The PDK used here is ASAP7 with modified .lib files: the timing, capacitance and power values were changed, while the .lef, .gds and wire RC files are unchanged. All results below are for the modified .lib, and differ from what the original PDK gives.

File: src/rtl/seq_divider_16bit_if.sv
// Request/result bundle for the iterative divider: operands and mode in,
// quotient/remainder/flags out, valid/ready on both sides.
// Ports: master = requester/consumer side, slave = divider side.
interface seq_divider_16bit_if #(
   parameter int WIDTH = 16
);
   logic             start;
   logic             in_ready;
   logic [WIDTH-1:0] dividend;
   logic [WIDTH-1:0] divisor;
   logic             signed_op;
   logic [WIDTH-1:0] quotient;
   logic [WIDTH-1:0] remainder;
   logic             out_valid;
   logic             out_ready;
   logic             div_by_zero;
   logic             busy;
   logic             power_saved;

   modport master (
      output start, dividend, divisor, signed_op, out_ready,
      input  in_ready, quotient, remainder, out_valid, div_by_zero, busy, power_saved
   );

   modport slave (
      input  start, dividend, divisor, signed_op, out_ready,
      output in_ready, quotient, remainder, out_valid, div_by_zero, busy, power_saved
   );
endinterface

File: src/rtl/seq_divider_16bit.sv
// Restoring shift-subtract divider, signed/unsigned, one quotient bit per cycle.
// Latency: WIDTH+2 edges after accept; zero divisor/dividend exit straight to DONE.
// Backpressure: result held in DONE until out_ready; start ignored while busy.
// Ports: gated_clk/rst_n (async active-low); bus = seq_divider_16bit_if slave
//   (start/in_ready request side, out_valid/out_ready result side, flags).
module seq_divider_16bit #(
   parameter int WIDTH = 16
) (
   input logic                gated_clk,
   input logic                rst_n,
   seq_divider_16bit_if.slave bus
);
   localparam int CW = $clog2(WIDTH);

   typedef enum logic [2:0] {IDLE, PREP, ITER, FIX, DONE} state_t;

   state_t           state_q, state_d;
   // dvd_q holds the raw dividend, then its magnitude, and finally the
   // quotient magnitude as quotient bits shift in from the bottom.
   logic [WIDTH-1:0] dvd_q, dvd_d;
   logic [WIDTH-1:0] dsr_q, dsr_d;
   logic [WIDTH:0]   rem_q, rem_d;
   logic [CW-1:0]    cnt_q, cnt_d;
   logic             sop_q, sop_d;
   logic             neg_quo_q, neg_quo_d;
   logic             neg_rem_q, neg_rem_d;
   logic [WIDTH-1:0] quo_q, quo_d;
   logic [WIDTH-1:0] rmd_q, rmd_d;
   logic             dbz_q, dbz_d;
   logic             psv_q, psv_d;

   logic [WIDTH:0]   rem_shift;
   logic [WIDTH:0]   rem_sub;
   logic             q_bit;

   always_ff @(posedge gated_clk or negedge rst_n) begin
      if (!rst_n) begin
         state_q   <= IDLE;
         dvd_q     <= '0;
         dsr_q     <= '0;
         rem_q     <= '0;
         cnt_q     <= '0;
         sop_q     <= 1'b0;
         neg_quo_q <= 1'b0;
         neg_rem_q <= 1'b0;
         quo_q     <= '0;
         rmd_q     <= '0;
         dbz_q     <= 1'b0;
         psv_q     <= 1'b0;
      end else begin
         state_q   <= state_d;
         dvd_q     <= dvd_d;
         dsr_q     <= dsr_d;
         rem_q     <= rem_d;
         cnt_q     <= cnt_d;
         sop_q     <= sop_d;
         neg_quo_q <= neg_quo_d;
         neg_rem_q <= neg_rem_d;
         quo_q     <= quo_d;
         rmd_q     <= rmd_d;
         dbz_q     <= dbz_d;
         psv_q     <= psv_d;
      end
   end

   always_comb begin
      state_d   = state_q;
      dvd_d     = dvd_q;
      dsr_d     = dsr_q;
      rem_d     = rem_q;
      cnt_d     = cnt_q;
      sop_d     = sop_q;
      neg_quo_d = neg_quo_q;
      neg_rem_d = neg_rem_q;
      quo_d     = quo_q;
      rmd_d     = rmd_q;
      dbz_d     = dbz_q;
      psv_d     = psv_q;

      // One restoring step: bring in the next dividend bit, trial-subtract.
      rem_shift = {rem_q[WIDTH-1:0], dvd_q[WIDTH-1]};
      rem_sub   = rem_shift - {1'b0, dsr_q};
      q_bit     = (rem_shift >= {1'b0, dsr_q});

      case (state_q)
         IDLE: begin
            if (bus.start) begin
               dvd_d = bus.dividend;
               dsr_d = bus.divisor;
               sop_d = bus.signed_op;
               if (bus.divisor == '0) begin
                  quo_d   = '1;
                  rmd_d   = bus.dividend;
                  dbz_d   = 1'b1;
                  psv_d   = 1'b1;
                  state_d = DONE;
               end else if (bus.dividend == '0) begin
                  quo_d   = '0;
                  rmd_d   = '0;
                  dbz_d   = 1'b0;
                  psv_d   = 1'b1;
                  state_d = DONE;
               end else begin
                  state_d = PREP;
               end
            end
         end
         PREP: begin
            neg_quo_d = sop_q & (dvd_q[WIDTH-1] ^ dsr_q[WIDTH-1]);
            neg_rem_d = sop_q & dvd_q[WIDTH-1];
            // abs(0x8000) stays 0x8000, which is the correct unsigned magnitude.
            if (sop_q && dvd_q[WIDTH-1]) dvd_d = -dvd_q;
            if (sop_q && dsr_q[WIDTH-1]) dsr_d = -dsr_q;
            rem_d   = '0;
            cnt_d   = CW'(WIDTH - 1);
            state_d = ITER;
         end
         ITER: begin
            rem_d = q_bit ? rem_sub : rem_shift;
            dvd_d = {dvd_q[WIDTH-2:0], q_bit};
            cnt_d = cnt_q - CW'(1);
            if (cnt_q == '0) state_d = FIX;
         end
         FIX: begin
            quo_d   = neg_quo_q ? (-dvd_q) : dvd_q;
            rmd_d   = neg_rem_q ? (-rem_q[WIDTH-1:0]) : rem_q[WIDTH-1:0];
            dbz_d   = 1'b0;
            psv_d   = 1'b0;
            state_d = DONE;
         end
         DONE: begin
            if (bus.out_ready) state_d = IDLE;
         end
         default: state_d = IDLE;
      endcase
   end

   // Handshake outputs come from the state register only.
   assign bus.in_ready    = (state_q == IDLE);
   assign bus.busy        = (state_q != IDLE);
   assign bus.out_valid   = (state_q == DONE);
   assign bus.quotient    = quo_q;
   assign bus.remainder   = rmd_q;
   assign bus.div_by_zero = dbz_q;
   assign bus.power_saved = psv_q;
endmodule

File: src/flat_wrapper.sv
// flat-port wrapper written by rule: the top's interface ports become plain ports
module seq_divider_16bit_flat 
#(
   parameter int WIDTH = 16
)
  (gated_clk, rst_n, bus_start, bus_dividend, bus_divisor, bus_signed_op, bus_out_ready, bus_in_ready, bus_quotient, bus_remainder, bus_out_valid, bus_div_by_zero, bus_busy, bus_power_saved);
  seq_divider_16bit_if #(.WIDTH(WIDTH)) bus_i ();
  input logic gated_clk;
  input logic rst_n;
  input wire logic [$bits(bus_i.start)-1:0] bus_start;
  input wire logic [$bits(bus_i.dividend)-1:0] bus_dividend;
  input wire logic [$bits(bus_i.divisor)-1:0] bus_divisor;
  input wire logic [$bits(bus_i.signed_op)-1:0] bus_signed_op;
  input wire logic [$bits(bus_i.out_ready)-1:0] bus_out_ready;
  output wire logic [$bits(bus_i.in_ready)-1:0] bus_in_ready;
  output wire logic [$bits(bus_i.quotient)-1:0] bus_quotient;
  output wire logic [$bits(bus_i.remainder)-1:0] bus_remainder;
  output wire logic [$bits(bus_i.out_valid)-1:0] bus_out_valid;
  output wire logic [$bits(bus_i.div_by_zero)-1:0] bus_div_by_zero;
  output wire logic [$bits(bus_i.busy)-1:0] bus_busy;
  output wire logic [$bits(bus_i.power_saved)-1:0] bus_power_saved;
  assign bus_i.start = bus_start;
  assign bus_i.dividend = bus_dividend;
  assign bus_i.divisor = bus_divisor;
  assign bus_i.signed_op = bus_signed_op;
  assign bus_i.out_ready = bus_out_ready;
  assign bus_in_ready = bus_i.in_ready;
  assign bus_quotient = bus_i.quotient;
  assign bus_remainder = bus_i.remainder;
  assign bus_out_valid = bus_i.out_valid;
  assign bus_div_by_zero = bus_i.div_by_zero;
  assign bus_busy = bus_i.busy;
  assign bus_power_saved = bus_i.power_saved;
  seq_divider_16bit #(.WIDTH(WIDTH)) u_core (.gated_clk(gated_clk), .rst_n(rst_n), .bus(bus_i));
endmodule
File: config.mk
export PLATFORM = asap7
export DESIGN_NAME = seq_divider_16bit_flat
export DESIGN_NICKNAME = d
export VERILOG_FILES = /design/src/rtl/seq_divider_16bit_if.sv /design/src/rtl/seq_divider_16bit.sv /design/src/flat_wrapper.sv
export SDC_FILE = /design/constraint.sdc
export NUM_CORES = 1
export LEC_CHECK = 0
export ABC_AREA = 1
export BC_NLDM_LIB_FILES = /design/modified/asap7sc7p5t_AO_RVT_FF_nldm_211120.lib /design/modified/asap7sc7p5t_INVBUF_RVT_FF_nldm_220122.lib /design/modified/asap7sc7p5t_OA_RVT_FF_nldm_211120.lib /design/modified/asap7sc7p5t_SIMPLE_RVT_FF_nldm_211120.lib /design/modified/asap7sc7p5t_SEQ_RVT_FF_nldm_220123.lib
export BUFFER_PORTS_ARGS = -buffer_cell BUFx4_ASAP7_75t_R
export CAP_MARGIN = 10
export CORE_MARGIN = 2.5
export CORE_UTILIZATION = 50
export CORNER = BC
export DETAILED_ROUTE_END_ITERATION = 8
export PLACE_DENSITY = 0.81
export SETUP_SLACK_MARGIN = 10.0
export SYNTH_ARGS = -nofsm -noshare
export SYNTH_HDL_FRONTEND = slang
export SYNTH_SLANG_ARGS = --single-unit
File: constraint.sdc
# times in ps, capacitances in fF
create_clock -name gated_clk -period 400 [get_ports gated_clk]
set_input_delay 80 -clock gated_clk [delete_from_list [all_inputs] [get_ports gated_clk]]
set_output_delay 80 -clock gated_clk [all_outputs]
set_load 1 [all_outputs]
File: asap7_excerpts/config.mk
# From asap7/config.mk (excerpt)
# The design's config.mk overrides what is set with ?=.
export DONT_USE_CELLS          = *x1p*_ASAP7* *xp*_ASAP7*
export DONT_USE_CELLS          += SDF* ICG*
export IO_PLACER_H             ?= M4
export IO_PLACER_V             ?= M5
export MIN_ROUTING_LAYER       ?= M2
export MIN_CLK_ROUTING_LAYER   ?= M4
export MAX_ROUTING_LAYER       ?= M7
File: asap7_excerpts/tech.lef
# From asap7/lef/asap7_tech_1x_201209.lef (excerpt)
LAYER M1
  TYPE ROUTING ;
  DIRECTION VERTICAL ;
  PITCH 0.036 ;
  WIDTH 0.018 ;
END M1
LAYER M2
  TYPE ROUTING ;
  DIRECTION HORIZONTAL ;
  WIDTH 0.018 ;
  PITCH 0.045 0.036 ;
END M2
LAYER M3
  TYPE ROUTING ;
  DIRECTION VERTICAL ;
  PITCH 0.036 ;
  WIDTH 0.018 ;
END M3
LAYER M4
  TYPE ROUTING ;
  DIRECTION HORIZONTAL ;
  PITCH 0.048 ;
  WIDTH 0.024 ;
END M4
LAYER M5
  TYPE ROUTING ;
  DIRECTION VERTICAL ;
  PITCH 0.048 ;
  WIDTH 0.024 ;
END M5
LAYER M6
  TYPE ROUTING ;
  DIRECTION HORIZONTAL ;
  PITCH 0.064 ;
  WIDTH 0.032 ;
END M6
LAYER M7
  TYPE ROUTING ;
  DIRECTION VERTICAL ;
  PITCH 0.064 ;
  WIDTH 0.032 ;
  TYPE ROUTING ;
  DIRECTION VERTICAL ;
END M7
# From asap7/lef/asap7sc7p5t_28_R_1x_220121a.lef (excerpt)
SITE asap7sc7p5t
  CLASS CORE ;
  SIZE 0.054 BY 0.270 ;
END asap7sc7p5t
File: asap7_excerpts/setRC.tcl
# From asap7/setRC.tcl (excerpt)
# kohm/um and fF/um, for estimates until the routed wires are extracted.
set_layer_rc -layer M2 -resistance 4.62311E-02 -capacitance 1.84542E-01
set_layer_rc -layer M3 -resistance 3.63251E-02 -capacitance 1.53955E-01
set_layer_rc -layer M4 -resistance 2.03083E-02 -capacitance 1.89434E-01
set_layer_rc -layer M5 -resistance 1.93005E-02 -capacitance 1.71593E-01
set_layer_rc -layer M6 -resistance 1.18619E-02 -capacitance 1.76146E-01
set_layer_rc -layer M7 -resistance 1.25311E-02 -capacitance 1.47030E-01
set_wire_rc -signal -resistance 3.23151E-02 -capacitance 1.73323E-01
set_wire_rc -clock -resistance 5.13971E-02 -capacitance 1.44549E-01
File: asap7_excerpts/modified/cells.lib
/* Modified .lib (not the original ASAP7 values) */
/* An excerpt, not the whole library; the values are the modified ones that the flow read. It holds,
   for a selection of cell families, the type with the most instances after synthesis. Some cells of
   the worst setup path after layout are included. Some of that path's arcs have their delay table,
   with only the index points near the path's slews and loads. Of an arc's conditions, only those
   that set its delay on the path are kept. The other tables are samples, cut to their first index
   points. Units and nominal conditions, the same in each file, are given once. Other cells,
   attributes and tables are omitted. */
/* /design/modified/asap7sc7p5t_AO_RVT_FF_nldm_211120.lib (modified) */
library (asap7sc7p5t_AO_RVT_FF_nldm_211120) {
  delay_model : table_lookup;
  capacitive_load_unit (1,ff);
  leakage_power_unit : "1pW";
  time_unit : "1ps";
  voltage_unit : "1V";
  input_threshold_pct_fall : 50;
  input_threshold_pct_rise : 50;
  nom_voltage : 0.77;
  output_threshold_pct_fall : 50;
  output_threshold_pct_rise : 50;
  slew_lower_threshold_pct_fall : 10;
  slew_lower_threshold_pct_rise : 10;
  slew_upper_threshold_pct_fall : 90;
  slew_upper_threshold_pct_rise : 90;
  lu_table_template (delay_template_7x7_x1) {
    variable_1 : input_net_transition;
    variable_2 : total_output_net_capacitance;
  }
  cell (AO21x1_ASAP7_75t_R) {
    area : 0.08748;
    leakage_power () {
      value : 125.483;
    }
    pin (Y) {
      direction : output;
      function : "(A1 * A2) + (B)";
      timing () {
        related_pin : "A1";
        timing_sense : positive_unate;
        timing_type : combinational;
        cell_rise (delay_template_7x7_x1) {
          index_1 ("5, 10");
          index_2 ("0.72, 1.44, 2.88");
          values ( \
            "11.8133, 13.9926, 17.896", \
            "12.6544, 14.8373, 18.7356" \
          );
        }
      }
    }
    pin (A1) {
      direction : input;
      capacitance : 0.595208;
    }
    pin (A2) {
      direction : input;
      capacitance : 0.608806;
    }
    pin (B) {
      direction : input;
      capacitance : 0.609084;
    }
  }
}
/* /design/modified/asap7sc7p5t_INVBUF_RVT_FF_nldm_220122.lib (modified) */
library (asap7sc7p5t_INVBUF_RVT_FF_nldm_211120) {
  lu_table_template (delay_template_7x7_x1) {
    variable_1 : input_net_transition;
    variable_2 : total_output_net_capacitance;
  }
  power_lut_template (power_template_7x7_x1) {
    variable_1 : input_transition_time;
    variable_2 : total_output_net_capacitance;
  }
  cell (BUFx2_ASAP7_75t_R) {
    area : 0.0729;
    leakage_power () {
      value : 195.702;
    }
    pin (Y) {
      direction : output;
      function : "A";
    }
    pin (A) {
      direction : input;
      capacitance : 0.675139;
    }
  }
  cell (BUFx3_ASAP7_75t_R) {
    area : 0.08748;
    pin (Y) {
      direction : output;
      function : "A";
      timing () {
        related_pin : "A";
        timing_sense : positive_unate;
        timing_type : combinational;
        cell_rise (delay_template_7x7_x1) {
          index_1 ("40, 80, 160");
          index_2 ("11.52, 23.04");
          values ( \
            "27.3577, 36.8826", \
            "31.8485, 41.4306", \
            "37.5913, 47.1086" \
          );
        }
      }
    }
    pin (A) {
      direction : input;
      capacitance : 0.81141;
    }
  }
  cell (INVx1_ASAP7_75t_R) {
    area : 0.04374;
    leakage_power () {
      value : 42.0749;
    }
    pin (Y) {
      direction : output;
      function : "!A";
      timing () {
        related_pin : "A";
        timing_sense : negative_unate;
        timing_type : combinational;
        cell_rise (delay_template_7x7_x1) {
          index_1 ("10, 20, 40");
          index_2 ("0.72, 1.44, 2.88, 5.76");
          values ( \
            "4.2985, 5.70207, 8.18233, 13.1221", \
            "5.64612, 7.51049, 10.4483, 15.3906", \
            "7.52869, 10.001, 13.9365, 19.8956" \
          );
        }
      }
      internal_power () {
        related_pin : "A";
        rise_power (power_template_7x7_x1) {
          index_1 ("5, 10");
          index_2 ("0.72, 1.44");
          values ( \
            "0.179531, 0.1849", \
            "0.172858, 0.176089" \
          );
        }
      }
    }
    pin (A) {
      direction : input;
      capacitance : 0.635856;
    }
  }
}
/* /design/modified/asap7sc7p5t_OA_RVT_FF_nldm_211120.lib (modified) */
library (asap7sc7p5t_OA_RVT_FF_nldm_211120) {
  lu_table_template (delay_template_7x7_x1) {
    variable_1 : input_net_transition;
    variable_2 : total_output_net_capacitance;
  }
  cell (OA21x2_ASAP7_75t_R) {
    area : 0.10206;
    pin (Y) {
      direction : output;
      function : "(A1 * B) + (A2 * B)";
      timing () {
        related_pin : "B";
        timing_sense : positive_unate;
        timing_type : combinational;
        when : "(A1 * !A2)";
        cell_rise (delay_template_7x7_x1) {
          index_1 ("10, 20, 40");
          index_2 ("1.44, 2.88, 5.76");
          values ( \
            "13.3682, 15.3566, 18.7723", \
            "14.7666, 16.7523, 20.1706", \
            "16.9361, 18.9736, 22.4429" \
          );
        }
      }
    }
    pin (A1) {
      direction : input;
      capacitance : 0.507053;
    }
    pin (A2) {
      direction : input;
      capacitance : 0.531762;
    }
    pin (B) {
      direction : input;
      capacitance : 0.521783;
    }
  }
  cell (OAI21x1_ASAP7_75t_R) {
    area : 0.11664;
    leakage_power () {
      value : 119.047;
    }
    pin (Y) {
      direction : output;
      function : "(!A1 * !A2) + (!B)";
    }
    pin (A1) {
      direction : input;
      capacitance : 1.01615;
    }
    pin (A2) {
      direction : input;
      capacitance : 0.884714;
    }
    pin (B) {
      direction : input;
      capacitance : 1.13069;
    }
  }
}
/* /design/modified/asap7sc7p5t_SIMPLE_RVT_FF_nldm_211120.lib (modified) */
library (asap7sc7p5t_SIMPLE_RVT_FF_nldm_250407) {
  lu_table_template (delay_template_7x7) {
    variable_1 : input_net_transition;
    variable_2 : total_output_net_capacitance;
  }
  power_lut_template (power_template_7x7) {
    variable_1 : input_transition_time;
    variable_2 : total_output_net_capacitance;
  }
  cell (AND3x1_ASAP7_75t_R) {
    area : 0.08748;
    cell_leakage_power : 165.075;
    leakage_power () {
      value : 165.075;
    }
    pin (Y) {
      direction : output;
      function : "(A * B * C)";
      timing () {
        related_pin : "A";
        timing_sense : positive_unate;
        timing_type : combinational;
        cell_rise (delay_template_7x7) {
          index_1 ("10, 20");
          index_2 ("5.76, 11.52");
          values ( \
            "23.2947, 34.2832", \
            "25.1356, 36.1349" \
          );
        }
      }
    }
    pin (A) {
      direction : input;
      capacitance : 0.718654;
    }
    pin (B) {
      direction : input;
      capacitance : 0.673692;
    }
    pin (C) {
      direction : input;
      capacitance : 0.709959;
    }
  }
  cell (MAJx2_ASAP7_75t_R) {
    area : 0.13122;
    cell_leakage_power : 226.375;
    leakage_power () {
      value : 226.375;
    }
    pin (Y) {
      direction : output;
      function : "(A * B) + (A * C) + (B * C)";
      timing () {
        related_pin : "A";
        timing_sense : positive_unate;
        timing_type : combinational;
        cell_rise (delay_template_7x7) {
          index_1 ("5, 10");
          index_2 ("1.44, 2.88");
          values ( \
            "13.2292, 15.2759", \
            "14.3789, 16.4225" \
          );
        }
      }
    }
    pin (A) {
      direction : input;
      capacitance : 0.514869;
    }
    pin (B) {
      direction : input;
      capacitance : 0.975546;
    }
    pin (C) {
      direction : input;
      capacitance : 0.840107;
    }
  }
  cell (NAND2x1_ASAP7_75t_R) {
    area : 0.08748;
    cell_leakage_power : 112.455;
    leakage_power () {
      value : 112.455;
    }
    pin (Y) {
      direction : output;
      function : "(!A) + (!B)";
      timing () {
        related_pin : "B";
        timing_sense : negative_unate;
        timing_type : combinational;
        cell_fall (delay_template_7x7) {
          index_1 ("40, 80");
          index_2 ("1.44, 2.88, 5.76");
          values ( \
            "12.4007, 17.5644, 25.6223", \
            "14.8563, 21.7822, 32.5608" \
          );
        }
      }
    }
    pin (A) {
      direction : input;
      capacitance : 0.884764;
    }
    pin (B) {
      direction : input;
      capacitance : 0.886051;
    }
  }
  cell (NOR2x1_ASAP7_75t_R) {
    area : 0.08748;
    cell_leakage_power : 94.4982;
    leakage_power () {
      value : 94.4982;
    }
    pin (Y) {
      direction : output;
      function : "(!A * !B)";
      timing () {
        related_pin : "B";
        timing_sense : negative_unate;
        timing_type : combinational;
        cell_rise (delay_template_7x7) {
          index_1 ("10, 20, 40");
          index_2 ("1.44, 2.88");
          values ( \
            "5.94096, 8.34479", \
            "7.49857, 10.3121", \
            "9.51665, 13.1904" \
          );
        }
      }
      internal_power () {
        related_pin : "B";
        rise_power (power_template_7x7) {
          index_1 ("5, 10");
          index_2 ("0.72, 1.44, 2.88");
          values ( \
            "0.798404, 0.816856, 0.831695", \
            "0.77789, 0.793192, 0.813357" \
          );
        }
      }
    }
    pin (A) {
      direction : input;
      capacitance : 0.936918;
    }
    pin (B) {
      direction : input;
      capacitance : 0.949603;
    }
  }
  cell (OR4x1_ASAP7_75t_R) {
    area : 0.10206;
    cell_leakage_power : 128.385;
    leakage_power () {
      value : 128.385;
    }
    pin (Y) {
      direction : output;
      function : "(A) + (B) + (C) + (D)";
      timing () {
        related_pin : "A";
        timing_sense : positive_unate;
        timing_type : combinational;
        cell_rise (delay_template_7x7) {
          index_1 ("5, 10");
          index_2 ("0.72, 1.44");
          values ( \
            "7.55183, 9.11107", \
            "8.63085, 10.192" \
          );
        }
      }
    }
    pin (A) {
      direction : input;
      capacitance : 0.610945;
    }
    pin (B) {
      direction : input;
      capacitance : 0.57069;
    }
    pin (C) {
      direction : input;
      capacitance : 0.569471;
    }
    pin (D) {
      direction : input;
      capacitance : 0.586312;
    }
  }
  cell (TIEHIx1_ASAP7_75t_R) {
    area : 0.04374;
    cell_leakage_power : 1.9459;
    leakage_power () {
      value : 1.9459;
    }
    pin (H) {
      direction : output;
      function : "1";
    }
  }
  cell (XOR2x2_ASAP7_75t_R) {
    area : 0.16038;
    cell_leakage_power : 231.848;
    leakage_power () {
      value : 231.848;
    }
    pin (Y) {
      direction : output;
      function : "(A * !B) + (!A * B)";
      timing () {
        related_pin : "A";
        timing_sense : non_unate;
        timing_type : combinational;
        cell_rise (delay_template_7x7) {
          index_1 ("5, 10");
          index_2 ("1.44, 2.88");
          values ( \
            "26.9915, 30.0124", \
            "28.7061, 31.7317" \
          );
        }
      }
    }
    pin (A) {
      direction : input;
      capacitance : 0.796661;
    }
    pin (B) {
      direction : input;
      capacitance : 0.865392;
    }
  }
}
/* /design/modified/asap7sc7p5t_SEQ_RVT_FF_nldm_220123.lib (modified) */
library (asap7sc7p5t_SEQ_RVT_FF_nldm_220123) {
  lu_table_template (delay_template_7x7) {
    variable_1 : input_net_transition;
    variable_2 : total_output_net_capacitance;
  }
  power_lut_template (passive_power_template_7x1) {
    variable_1 : input_transition_time;
  }
  cell (DFFASRHQNx1_ASAP7_75t_R) {
    area : 0.37908;
    leakage_power () {
      value : 484.304;
    }
    pin (QN) {
      direction : output;
      function : "IQN";
      timing () {
        related_pin : "CLK";
        timing_sense : non_unate;
        timing_type : rising_edge;
        cell_fall (delay_template_7x7) {
          index_1 ("20, 40, 80");
          index_2 ("2.88, 5.76");
          values ( \
            "36.7914, 43.7256", \
            "39.7704, 46.7103", \
            "43.7389, 50.6756" \
          );
        }
      }
    }
    pin (CLK) {
      direction : input;
      capacitance : 0.452837;
      internal_power () {
        when : "(!D * !RESETN * !SETN * !QN)";
        rise_power (passive_power_template_7x1) {
          index_1 ("5, 10");
          values ( \
            "0.317775, 0.313177" \
          );
        }
      }
    }
    pin (D) {
      direction : input;
      capacitance : 0.561086;
    }
    pin (RESETN) {
      direction : input;
      capacitance : 0.722618;
    }
    pin (SETN) {
      direction : input;
      capacitance : 1.04801;
    }
    ff (IQN,IQNN) {
      clear : "!SETN";
      clocked_on : "CLK";
      next_state : "!D";
      preset : "!RESETN";
    }
  }
}
Results with the modified .lib:
# Word-level counts from Yosys, hierarchy flattened
# Cells that the tools add are included.
# word_totals
ram_bits	0
mem_bits_ro	0
mem_count	0
register_bits	92
out_inout_bits	37
latchBits	0
# classes
order_cmp	1
n_reduce_logical	16
n_bitwise	3
shifts	0
muxes	32
eq_ne	10
n_addsub	5
mul	0
div_mod_pow	0
# ops
operator	n
two-way mux 16 bit	12
case mux 16 bit (2 select lines)	4
negator 16 bit	3
case mux 16 bit (3 select lines)	1
logical NOT 16 bit	2
>= comparator 17 x 16 -> 1 bit	1
subtractor 16 bit	1
two-way mux 3 bit	5
case mux 3 bit (5 select lines)	1
AND reduction 3 bit	4
case mux 4 bit (2 select lines)	1
== test 3 x 2 -> 1 bit, second input constant	2
two-way mux 1 bit	6
!= test 2 x 1 -> 1 bit, second input constant	3
nonzero test 2 bit	3
nonzero test 3 bit	2
logical NOT 4 bit	1
!= test 2 bit, second input constant	2
case mux 1 bit (2 select lines)	2
subtractor 4 x 1 -> 4 bit, second input constant	1
== test 3 x 1 -> 1 bit, second input constant	1
== test 3 bit, second input constant	1
logical NOT 3 bit	1
!= test 3 x 1 -> 1 bit, second input constant	1
4 further kinds	6

# Logic depth before layout (Yosys ltp)
# logic_depth
ltp_word	5
ltp_mapped	15

# Worst setup path before layout
# No wires, ideal clock.
# synth_path
kind	in2reg
from	in bus_divisor[7]
to	reg u_core.quo_q[11], in the netlist u_core.bus.quotient[11]
setup_slack_ps	189.6
required_time_ps	389.6
t_arrival_ps	199.9
n_path_buf	1
path_stages	10
setup_ps	10.4
path_cell_list	OR4x1 > OR2x2 > NOR2x1 > NOR2x1 > NOR2x1 > OAI21x1 > NOR2x1 > BUFx2 > NOR3x1 > INVx1
# synth_between
elab_chain_cells	4
elab_cells_between_ends	6
# synth_lines
element	line_no	text
from (decl)	flat_wrapper.sv:12	input wire logic [$bits(bus_i.divisor)-1:0] bus_divisor;
logical NOT 16 bit (*)	seq_divider_16bit.sv:91	if (bus.divisor == '0) begin
two-way mux 16 bit	seq_divider_16bit.sv:91	
two-way mux 16 bit	seq_divider_16bit.sv:87	if (bus.start) begin
case mux 16 bit (2 select lines)	seq_divider_16bit.sv:85	case (state_q)
to (signal assigned)	seq_divider_16bit.sv:59	quo_q <= quo_d;
to (decl)	seq_divider_16bit.sv:27	logic [WIDTH-1:0] quo_q, quo_d;
# Every way passes the cells marked *; elsewhere a longest branch is shown, timed or not. The select of a mux whose other input is x is not followed.
# A chain may end at the register's enable or synchronous reset.

# Worst setup path in the final report
# layout_path
from	reg u_core.state_q[0]
to	reg u_core.dvd_q[0]
# layout_between
elab_chain_cells	3
elab_cells_between_ends	8
# layout_lines
element	line_no	text
from (decl)	seq_divider_16bit.sv:17	state_t state_q, state_d;
from (signal assigned)	seq_divider_16bit.sv:51	state_q <= state_d;
== test 3 x 1 -> 1 bit (tied with other cells)	seq_divider_16bit.sv:85	
!= test 2 x 1 -> 1 bit (no source line) (tied with other cells)	n/a	
AND reduction 3 bit (no source line)	n/a	
to (signal assigned)	seq_divider_16bit.sv:52	dvd_q <= dvd_d;
to (decl)	seq_divider_16bit.sv:20	logic [WIDTH-1:0] dvd_q, dvd_d;
# Several ways; a longest one is shown, not always the timed one.

# Cells and area after synthesis, for the excerpt's cell types
# synth_cell_usage
lib_cell	n	total_area_um2
NOR2x1	243	21.258
INVx1	181	7.917
DFFASRHQNx1	92	34.875
OAI21x1	62	7.232
AO21x1	51	4.461
OA21x2	50	5.103
NAND2x1	38	3.324
AND3x1	36	3.149
BUFx2	29	2.114
XOR2x2	19	3.047
OR4x1	9	0.919
MAJx2	7	0.919
BUFx3	3	0.262
TIEHIx1	1	0.044
other types (26)	176	22.978
total	997	117.602

# Cell delays on the worst setup path of the routed design
# Loads are pin plus wire capacitance. Wire resistance can move a delay away from a plain table lookup.
# layout_launch
kind	reg2reg
launch_clk_at_ps	48.0
# layout_path_arcs
lib_cell	arc	edges	wire_delay_in_ps	in_slew_ps	load_cap_fF	arc_delay_ps	out_arrival_ps
DFFASRHQNx1	CLK -> QN	rise -> fall	0.0	21.8	3.05	37.4	85.4
INVx1	A -> Y	fall -> rise	0.2	20.3	2.57	9.8	95.4
AND3x1	A -> Y	rise -> rise	0.1	13.1	9.21	30.0	125.5
BUFx3	A -> Y	rise -> rise	0.7	43.8	21.49	31.2	157.4
NAND2x1	B -> Y	rise -> fall	7.0	51.6	4.49	23.4	187.8
NOR2x1	B -> Y	fall -> rise	0.7	34.1	2.46	11.1	199.7
OA21x2	A1 -> Y	rise -> rise	0.5	15.3	23.87	36.6	236.7
INVx1	A -> Y	rise -> fall	5.7	64.9	9.54	26.8	269.1
NAND2x1	B -> Y	fall -> rise	2.7	42.3	0.77	14.0	285.9
OA21x2	B -> Y	rise -> rise	0.1	15.2	0.61	12.9	298.9
# layout_capture
t_arrival_ps	298.9
required_time_ps	440.1
setup_slack_ps	141.1

Results with the modified .lib:
==> results.md <==
* Core area at about 230 um2
* Final TNS setup at 0 ps
* Fin crit share at 64.7%
* Clk_skew at 4.24 ps
* Nets at 1,176
* Slowest stage cell, crit path: DFFASRHQNx1
* RSZ-0062 raised after global routing: no
* Clock Tree Buf Depth at 2
* Crit-path cells: INVx1 > AND3x1 > BUFx3 > NAND2x1 > NOR2x1 > OA21x2 > INVx1 > NAND2x1 > OA21x2
* 1st-iter DRT viols at 163
* Vias in the first global route at about 7,600
* Crit path DAT at between 200 and 300 ps
* Critical Path RT at about 440 ps
* M4 WL post-DR at 278 um
* Final min period at 259 ps
* Grt ovf at 0
* Die Wd at 20.3 um
* Top delay family on crit path: simple AND/OR/NAND/NOR gates
* Drt pass-1 iters at 4
* CTS Sinks at 92
* Worst-skew pair later-pin latency at 49 ps
* Final WL at around 2400 um
* Vias per Instance at between 6 and 7
* Slew @ Worst Pin at 226 ps
* Num CTS Buffers at 9
* Hold Vio Cnt, Final at 0
* Flops & latches, synth at 92
* Routed length on M2 at 947 um
* Highest Clock Rate at 3860 MHz
* Setup Viol. Count Final at 0
* Power Density at 25,700 nW/um2
* Run status: finished clean
* Share of power burned in registers at between 20 and 25%
* Routability cong. at 0.572
* Max Cap Viol at 0
* Die Height at 20.3 um
* Buf/Inv on CP at 3
* Library cells used by synthesis at 40
* CTS resizes at 0
* P_leak at 131 nW
* Max-slew violations at 0
* Crit-path max cell delay at 37 ps
* Main synth FF type: DFFASRHQNx1
* CTS clock-pin slew for the worst setup and hold paths at 22 ps
* Hold_ws at 26.8 ps
* Startpoint Class: flip-flop
* P_int at roughly 1.9 mW
* Global-route wire length before repair at 3820 um
* Worst vdd ir at approximately 8 mV
* Full die area at 414 um2
* Layout fillers at ~1,200
* Ys async rst share at 100%
* Drc violations at 0
* Vias at about 8,400
* Placed inst area at 129 um2
* Yosys warns at 1
* Diodes inserted at 0
* Seq/Total Area, Yosys at between 20 and 30%
* Pin count of the biggest net entering global routing at 93
* I/O pins at 74
* Input/output buffers at 73
* Crit end category: flip-flop
* P&R area growth vs syn at 12.5%
* Worst Path Max Fanout at 25
* Post-DRT Antenna Nets at 0
* Cells after synthesis at between 900 and 1,000
* H-Tree Depth at 3
* M3 wire len at 1130 um
* Root Driver: BUFx4
* Setup Crit Path Kind: flip-flop to flip-flop
* Avg WL per Cell at 1.93 um
* Gr usage total at approximately 7.0%
* Share of layout cells above drive strength 1 at 19.9%
* Cell type with the largest total area after synthesis: DFFASRHQNx1
* Sw power at 1.55 mW
* Synth top area cells: DFFASRHQNx1 30%, NOR2x1 18%, INVx1 6.7%
* Clock share of power at under 10%
* Post-CTS Setup Bufs at 0
* Initial Util at just over 50%
* Hold Buf Count CTS at 0
* Rows at 56
* Fin area at 132 um2
* Yosys top cell area share at 29.7%
* Worst hold path class: flip-flop to flip-flop
* Mapped Avg Cell Area at 0.118 um2
* CTS tree: done
* Switch share at approximately 45%
* Detailed Place HPWL at 1890 um
* Combinational Power Share at 70.6%
* Cell Area, Synth at 118 um2
* Slew headroom at just under 30%
sequential cells by signal, indices dropped and copies added, names as in the netlist, 3 cells and up:
register / cells
u_core.cnt_q: 4
u_core.rem_q: 16
u_core.state_q: 3
u_core.bus.quotient: 16
u_core.dsr_q: 16
u_core.dvd_q: 16
u_core.bus.remainder: 16
power by group through the flow:
stage	registers [mW]	clock network, mW	logic (mW)
final	0.744	0.257	2.40
after global routing	0.758	0.268	2.51
after CTS	0.743	0.258	2.41
after detailed placement	0.753	0	2.40
after global placement	0.751	0	2.38
after floorplan	0.704	0	2.19
area by class of cell:
class	count	area, um2	area share [%]
clock buffer	11	1.79	1.36
clock inverter	5	1.18	0.892
inverter	195	8.79	6.64
multi-input combinational	672	70.7	53.4
sequential	92	34.9	26.4
tap	112	3.27	2.47
tie	92	4.02	3.04
timing repair buffer	76	7.71	5.83
layer usage:
metal,part of all wire (%),track usage [%],vias to the layer above
M3,47,13.8,477
M5,2.4,1.55,2
M7,0,0,-
M6,0,0,0
M1,-,-,3324
M2,39,17.2,4557
M4,11,1.74,45
logic make-up (layout without fill, tap and decap cells):
kind of cell               count (synthesis)  after routing  synth area share (%)
xor gates and xnor gates                  28             28                  3.86
AOI/OAI and AO/OA                        224            224                  20.9
DFF                                       92             92                  29.7
buffers and inverters                    232            287                  10.2
and+or+nand+nor                          412            412                  34.4
other                                      1             92                0.0372
adders and majority gates                  8              8                 0.955
worst register-to-register path: cells and delay by family (launching register included):
family,cells,stage delay (ps)
buf+inv,3,74
flops,1,37
compound gates,2,50
simple gates,4,89
per-stage QoR:
| stage | power [mW] | util, % | instances | setup slack [ps] |
|---|---|---|---|---|
| 6_report | 3.40 | 57.3 | 1255 | 141 |
| 3_3_place_gp | 3.13 | 56.0 | 1239 | 112 |
| 4_1_cts | 3.41 | 57.3 | 1255 | 149 |
| 2_1_floorplan | 2.90 | - | 1088 | 190 |
| 5_1_grt | 3.54 | 57.3 | 1255 | 137 |
| 3_5_place_dp | 3.15 | 56.0 | 1239 | 110 |
Yosys cell counts (2+ instances only):
cell,count
OR3x1,2
AND3x1,36
NOR2x2,7
OAI22x1,4
DFFASRHQNx1,92
BUFx2,29
NAND3x1,3
OR2x6,2
AOI21x1,30
XOR2x2,19
AND4x1,4
OR2x2,9
OAI21x1,62
OR4x1,9
AND2x2,11
NOR2x1,243
OA21x2,50
AO21x1,51
BUFx3,3
AO22x1,7
OA211x2,4
NOR3x1,46
BUFx6f,3
AO221x1,2
AOI22x1,10
OA22x2,4
INVx2,11
XOR2x1,3
INVx3,2
MAJx2,7
XNOR2x2,6
NAND2x1,38
INVx1,181
placed cells by master, fill, tap and decap left out, types with 9 or more instances in the layout:
cell type | netlist | final
AND2x2 | 11 | 11
DFFASRHQNx1 | 92 | 92
INVx2 | 11 | 11
OA21x2 | 50 | 50
NOR3x1 | 46 | 46
NOR2x1 | 243 | 243
NAND2x1 | 38 | 38
XOR2x2 | 19 | 19
TIEHIx1 | 1 | 92
OR2x2 | 9 | 9
AO21x1 | 51 | 51
BUFx4 | 0 | 82
AOI22x1 | 10 | 10
INVx1 | 181 | 181
OAI21x1 | 62 | 62
AND3x1 | 36 | 36
OR4x1 | 9 | 9
AOI21x1 | 30 | 30
worst paths after layout:
check	from	to	slack (ps)	cells after the start
min in group asynchronous	rst_n	u_core.bus.power_saved$_DFFE_PN0P_	55	1
worst min register to register	u_core.cnt_q[2]$_DFFE_PN0P_	u_core.cnt_q[2]$_DFFE_PN0P_	27	1
worst max register to register	u_core.state_q[0]$_DFFE_PN0P_	u_core.dvd_q[0]$_DFFE_PN0P_	141	9
worst max-delay path	u_core.state_q[0]$_DFFE_PN0P_	u_core.dvd_q[0]$_DFFE_PN0P_	141	9
max in group asynchronous	rst_n	u_core.dsr_q[3]$_DFFE_PN0P_	281	1
worst min-delay path	u_core.cnt_q[2]$_DFFE_PN0P_	u_core.cnt_q[2]$_DFFE_PN0P_	27	1
(Power assumes the default switching activity.)
